`src/rtl/mem_access_seq_pkg.sv`:
```
// Shared opcode constants, FSM encoding and opcode helpers for the load/store path.
package mem_pkg;

  localparam logic [5:0] OP_LB  = 6'h20;
  localparam logic [5:0] OP_LH  = 6'h21;
  localparam logic [5:0] OP_LW  = 6'h23;
  localparam logic [5:0] OP_LBU = 6'h24;
  localparam logic [5:0] OP_LHU = 6'h25;
  localparam logic [5:0] OP_SB  = 6'h28;
  localparam logic [5:0] OP_SH  = 6'h29;
  localparam logic [5:0] OP_SW  = 6'h2B;

  typedef enum logic [2:0] {
    ST_IDLE,
    ST_CHECK,
    ST_RD,
    ST_WR,
    ST_DONE
  } state_e;

  function automatic logic is_load(input logic [5:0] op);
    case (op)
      OP_LB, OP_LH, OP_LW, OP_LBU, OP_LHU: return 1'b1;
      default:                             return 1'b0;
    endcase
  endfunction

  function automatic logic is_store(input logic [5:0] op);
    case (op)
      OP_SB, OP_SH, OP_SW: return 1'b1;
      default:             return 1'b0;
    endcase
  endfunction

  // Halfword ops need an even address, word ops a word-aligned one.
  function automatic logic is_misaligned(input logic [5:0] op, input logic [1:0] a);
    case (op)
      OP_LH, OP_LHU, OP_SH: return a[0];
      OP_LW, OP_SW:         return (a != 2'b00);
      default:              return 1'b0;
    endcase
  endfunction

endpackage

```
`src/rtl/mem_access_seq_load_extend.sv`:
```
// Byte/halfword lane select plus sign/zero extension of a loaded word.
module load_extend
  import mem_pkg::*;
(
  input  logic [31:0] data_i,
  input  logic [5:0]  op_i,
  input  logic [1:0]  addr_i,
  output logic [31:0] data_o
);

  logic [7:0]  byte_sel;
  logic [15:0] half_sel;

  // Pick the addressed lane, then extend according to the opcode.
  always_comb begin
    byte_sel = data_i[7:0];
    case (addr_i)
      2'd1:    byte_sel = data_i[15:8];
      2'd2:    byte_sel = data_i[23:16];
      2'd3:    byte_sel = data_i[31:24];
      default: byte_sel = data_i[7:0];
    endcase
    half_sel = addr_i[1] ? data_i[31:16] : data_i[15:0];
    data_o   = data_i;
    case (op_i)
      OP_LB:   data_o = {{24{byte_sel[7]}}, byte_sel};
      OP_LBU:  data_o = {24'h0, byte_sel};
      OP_LH:   data_o = {{16{half_sel[15]}}, half_sel};
      OP_LHU:  data_o = {16'h0, half_sel};
      default: data_o = data_i;
    endcase
  end

endmodule

```
`src/rtl/mem_access_seq.sv`:
```
// Multicycle load/store sequencer: one access per handshake, sub-word stores
// done as read-modify-write against a byte-enable-less word memory.
module mem_access_seq
  import mem_pkg::*;
#(
  parameter int AW          = 32,
  parameter int MEM_TIMEOUT = 0
) (
  input  logic          clk,
  input  logic          rst,
  input  logic          req_valid,
  output logic          req_ready,
  input  logic [5:0]    op,
  input  logic [AW-1:0] addr,
  input  logic [31:0]   wdata,
  output logic          resp_valid,
  output logic [31:0]   rdata,
  output logic          err,
  output logic          mem_en,
  output logic          mem_we,
  output logic [AW-1:0] mem_addr,
  output logic [31:0]   mem_wdata,
  input  logic [31:0]   mem_rdata,
  input  logic          mem_ack
);

  localparam logic [31:0] TO_LAST = 32'(MEM_TIMEOUT - 1);

  state_e        state_q, state_d;
  logic [5:0]    op_q, op_d;
  logic [AW-1:0] addr_q, addr_d;
  logic [31:0]   wdata_q, wdata_d;
  logic [31:0]   rd_q, rd_d;
  logic [31:0]   mwd_q, mwd_d;
  logic          err_q, err_d;
  logic [31:0]   cnt_q, cnt_d;
  logic [31:0]   merged;
  logic [31:0]   ext_data;
  logic          timeout;

  load_extend u_ext (
    .data_i (rd_q),
    .op_i   (op_q),
    .addr_i (addr_q[1:0]),
    .data_o (ext_data)
  );

  // Address and write data come straight from registers, so they hold while mem_en is up.
  assign mem_addr  = {addr_q[AW-1:2], 2'b00};
  assign mem_wdata = mwd_q;
  assign timeout   = (MEM_TIMEOUT != 0) && (cnt_q == TO_LAST);

  // Splice the store data into the word just read back.
  always_comb begin
    merged = mem_rdata;
    if (op_q == OP_SB) begin
      case (addr_q[1:0])
        2'd0:    merged[7:0]   = wdata_q[7:0];
        2'd1:    merged[15:8]  = wdata_q[7:0];
        2'd2:    merged[23:16] = wdata_q[7:0];
        default: merged[31:24] = wdata_q[7:0];
      endcase
    end else if (addr_q[1]) begin
      merged[31:16] = wdata_q[15:0];
    end else begin
      merged[15:0] = wdata_q[15:0];
    end
  end

  // Next-state and output decode.
  always_comb begin
    state_d    = state_q;
    op_d       = op_q;
    addr_d     = addr_q;
    wdata_d    = wdata_q;
    rd_d       = rd_q;
    mwd_d      = mwd_q;
    err_d      = err_q;
    cnt_d      = cnt_q;
    req_ready  = 1'b0;
    resp_valid = 1'b0;
    rdata      = 32'h0;
    err        = 1'b0;
    mem_en     = 1'b0;
    mem_we     = 1'b0;
    case (state_q)
      ST_IDLE: begin
        req_ready = 1'b1;
        if (req_valid) begin
          op_d    = op;
          addr_d  = addr;
          wdata_d = wdata;
          err_d   = 1'b0;
          state_d = ST_CHECK;
        end
      end
      ST_CHECK: begin
        cnt_d = 32'h0;
        if ((!is_load(op_q) && !is_store(op_q)) || is_misaligned(op_q, addr_q[1:0])) begin
          err_d   = 1'b1;
          state_d = ST_DONE;
        end else if (op_q == OP_SW) begin
          mwd_d   = wdata_q;
          state_d = ST_WR;
        end else begin
          state_d = ST_RD;
        end
      end
      ST_RD: begin
        mem_en = 1'b1;
        if (mem_ack) begin
          rd_d  = mem_rdata;
          cnt_d = 32'h0;
          if (is_load(op_q)) begin
            state_d = ST_DONE;
          end else begin
            mwd_d   = merged;
            state_d = ST_WR;
          end
        end else if (timeout) begin
          err_d   = 1'b1;
          state_d = ST_DONE;
        end else begin
          cnt_d = cnt_q + 32'd1;
        end
      end
      ST_WR: begin
        mem_en = 1'b1;
        mem_we = 1'b1;
        if (mem_ack) begin
          state_d = ST_DONE;
        end else if (timeout) begin
          err_d   = 1'b1;
          state_d = ST_DONE;
        end else begin
          cnt_d = cnt_q + 32'd1;
        end
      end
      ST_DONE: begin
        resp_valid = 1'b1;
        err        = err_q;
        rdata      = (is_load(op_q) && !err_q) ? ext_data : 32'h0;
        state_d    = ST_IDLE;
      end
      default: state_d = ST_IDLE;
    endcase
  end

  // State and datapath registers; reset abandons any access in flight.
  always_ff @(posedge clk) begin
    if (rst) begin
      state_q <= ST_IDLE;
      op_q    <= 6'h0;
      addr_q  <= '0;
      wdata_q <= 32'h0;
      rd_q    <= 32'h0;
      mwd_q   <= 32'h0;
      err_q   <= 1'b0;
      cnt_q   <= 32'h0;
    end else begin
      state_q <= state_d;
      op_q    <= op_d;
      addr_q  <= addr_d;
      wdata_q <= wdata_d;
      rd_q    <= rd_d;
      mwd_q   <= mwd_d;
      err_q   <= err_d;
      cnt_q   <= cnt_d;
    end
  end

endmodule

```
`config.mk`:
```
export PLATFORM = asap7
export DESIGN_NAME = mem_access_seq
export DESIGN_NICKNAME = d
export VERILOG_FILES = /design/src/rtl/mem_access_seq_pkg.sv /design/src/rtl/mem_access_seq_load_extend.sv /design/src/rtl/mem_access_seq.sv
export SDC_FILE = /design/constraint.sdc
export NUM_CORES = 1
export LEC_CHECK = 0
export BUFFER_PORTS_ARGS = -buffer_cell BUFx2_ASAP7_75t_R
export CORE_MARGIN = 0.5
export CORE_UTILIZATION = 30
export CORNER = BC
export CTS_CLUSTER_DIAMETER = 40
export DETAILED_ROUTE_END_ITERATION = 6
export GPL_TIMING_DRIVEN = 1
export SYNTH_ARGS = -nofsm -noshare
export SYNTH_HDL_FRONTEND = slang
export SYNTH_HIERARCHICAL = 1
export SYNTH_MINIMUM_KEEP_SIZE = 0
export SYNTH_SLANG_ARGS = --single-unit
```
`constraint.sdc`:
```
# times in ps, capacitances in fF
create_clock -name clk -period 520 [get_ports clk]
set_input_delay 0 -clock clk [delete_from_list [all_inputs] [get_ports clk]]
set_output_delay 0 -clock clk [all_outputs]
set_load 1 [all_outputs]
```
==> flow_metrics.env <==
export IMPL_drt_pass1_iterations=4
export IMPL_tns_ps=0
export IMPL_grt_max_degree=74
export IMPL_die_h_um=20.3
export IMPL_core_um2=370
export IMPL_seq_area_frac_synth_pct=35.9
export IMPL_vdd_drop_max_mv=4.24
export IMPL_r2r_cells=7
export IMPL_cts_root_buf="BUFx4"
export IMPL_grt_overflow=0
export IMPL_crit_slowest_cell="DFFHQNx1"
export IMPL_fin_crit_sh_pct=80.3
export IMPL_postSynth_asyncResetShare_pct=0
export IMPL_ys_seq_elements=138
export IMPL_fmax_ghz=2.39
export IMPL_layout_nets=1535
export IMPL_hp_class="in2reg"
export IMPL_p_per_area_nw_per_um2=13000
export IMPL_setup_viol=0
export IMPL_slowest_delay_ps=84
export IMPL_worst_path_buf_inv=3
export IMPL_cts_tree="done"
export IMPL_slew_headroom_pct=36.5
export IMPL_clock_skew_ps=4.29
export IMPL_cpLargestDelayFamily="buffers and inverters"
export IMPL_worstPathArrival_ps=418
export IMPL_stdcell_area_um2=159
export IMPL_p_leak_nw=105
export IMPL_critPathRequiredTime_ps=520
export IMPL_syn_area_um2=112
export IMPL_status="complete, no violations"
export IMPL_synth_cell_types=37
export IMPL_grt_pass1_vias=8967
export IMPL_grt_pass1_wl_um=4640
export IMPL_routed_via_count=10500
export IMPL_die_x_um=20.3
export IMPL_ant_nets=0
export IMPL_drtIter0Drc=285
export IMPL_syn2layout_area_growth_pct=41.5
export IMPL_cp_max_fo=22
export IMPL_timing_final_crit_period_ps=418
export IMPL_drv_cap=0
export IMPL_viasPerCell=6.64
export IMPL_clkSlewWorstSetupHoldPaths_ps=15
export IMPL_port_buffers=204
export IMPL_path_class="reg2out"
export IMPL_route_detailed_drc=0
export IMPL_yosysWarnings=33
export IMPL_num_rows=71
export IMPL_die_area_um2=413
export IMPL_initial_core_util_pct=30.3
export IMPL_layout_common_cells="BUFx2, DFFHQNx1, INVx1"
export IMPL_clk_latency_ps=63
export IMPL_ctsLongestPathBuffers=2
export IMPL_final_common_cell="BUFx2"
export IMPL_worstMarginPinSlew_ps=203
export IMPL_track_usage_pct=8.95
export IMPL_wirelength_um=3250
export IMPL_startpoint_type="flop"
export IMPL_clock_sinks=138
export IMPL_num_antenna_cells=0
export IMPL_routabilityCongestion=0.591
export IMPL_postSynthAreaPerCell_um2=0.121
export IMPL_finalHoldViolCount=0
export IMPL_cp_depth=7
export IMPL_syn_instance_count=923
export IMPL_hpwl_um=2230
export IMPL_hold_worst_slack_ps=4.09
export IMPL_synth_top_flop_cell="DFFHQNx1"
export IMPL_rsz0062_at_grt="no"
export IMPL_wl_per_cell_um=2.05
export IMPL_drv_slew=0
export IMPL_pin_count=207
export IMPL_hold_depth=6
export IMPL_ctsHtreeMaxLevel=4
export IMPL_drive_above_1_share_pct=64.0
export IMPL_cts_buffers=17
export IMPL_place_area_um2=124
export IMPL_worstPathCellList="INVx1 > INVx2 > AOI21x1 > AOI211x1 > AO21x2 > AND2x2 > BUFx2"
export IMPL_endpoint_kind="output pin"
## sequential cells by signal, indices dropped and copies added (netlist names)
name / flops
addr_q: 32
mem_wdata: 32
rd_q: 32
wdata_q: 32
op_q: 6
state_q: 3
err_q: 1
## where the power goes
group          leakage (nW)  switching, mW  total (mW)  internal (mW)
Sequential             22.5         0.0792       0.660          0.581
Combinational          75.5          0.406       0.858          0.453
Clock                  6.60          0.183       0.537          0.354
Total                   105          0.668        2.06           1.39
## final timing paths
kind	from	to	slack (ps)
hold reg to reg	mem_wdata[8]$_SDFFE_PP0P_	mem_wdata[8]$_SDFFE_PP0P_	44
setup / recovery	addr_q[1]$_SDFFE_PP0P_	rdata[21]	102
hold / removal	wdata[24]	wdata_q[24]$_SDFFE_PP0P_	4
setup reg to reg	state_q[2]$_SDFFE_PP0P_	mem_wdata[26]$_SDFFE_PP0P_	195
## routing by layer
layer / wire length (µm) / GRT usage [%] / vias to the layer above
M6: 0 / 0 / 0
M7: 0 / 0 / -
M4: 359 / 3.36 / 113
M2: 1300 / 21.9 / 5552
M3: 1520 / 16.4 / 713
M1: - / - / 4132
M5: 79 / 2.22 / 0
## cell families after synthesis
| family | share of synthesized area (%) |
|---|---|
| AO/OA/AOI/OAI | 29.1 |
| AND/OR/NAND/NOR | 22.2 |
| flip-flops | 35.9 |
| other | 0.0390 |
| buffers and inverters | 12.7 |
## worst min-delay path: stages
cell and delay (ps):
BUFx2 10, BUFx2 12, BUFx2 12, BUFx2 12, OA211x2 20, BUFx2 13
## Yosys cell counts, types with 4 or more instances
library cell | number | share of area, %
BUFx2 | 90 | 5.9
NOR2x1 | 7 | 0.55
OA211x2 | 116 | 12
OR2x2 | 83 | 6.5
AND4x1 | 8 | 0.73
AOI21x1 | 9 | 0.94
OA21x2 | 12 | 1.1
OR3x1 | 37 | 2.9
BUFx3 | 6 | 0.47
DFFHQNx1 | 138 | 36
AO221x1 | 28 | 3.6
AOI211x1 | 13 | 2.0
AO22x1 | 4 | 0.47
AO31x2 | 5 | 1.0
OA222x2 | 4 | 0.62
INVx1 | 138 | 5.4
BUFx6f | 6 | 0.78
AO21x1 | 23 | 1.8
NAND3x1 | 6 | 0.86
AO32x1 | 10 | 1.0
AND3x1 | 15 | 1.2
INVx2 | 5 | 0.26
NAND2x1 | 52 | 4.1
AND2x2 | 59 | 4.6
OAI21x1 | 22 | 2.3
AO21x2 | 10 | 0.91
## cell type report
class	instances	area, µm²
Timing Repair Buffer	588	42.9
Tap cell	142	4.14
Tie cell	2	0.0875
Inverter	143	6.34
Sequential cell	138	40.2
Multi-Input combinational cell	539	57.6
Fill cell	1873	211
Clock buffer	27	6.33
Clock inverter	5	0.948
## timing repair
action                                 CTS  global route
endpoints found under the hold margin  136            83
gates resized for setup                  0             0
setup buffers                            0             0
hold buffers                           242           139
## metrics by stage
stage | worst slack, ps | cells | power [mW] | utilization [%]
2_1_floorplan | 308 | 924 | 1.30 | -
6_report | 102 | 1584 | 2.06 | 42.9
4_1_cts | 108 | 1445 | 2.01 | 40.2
3_3_place_gp | 182 | 1171 | 1.39 | 33.4
5_1_grt | 83.6 | 1584 | 2.11 | 42.9
3_5_place_dp | 176 | 1171 | 1.40 | 33.4
(Power assumes the default switching activity.)
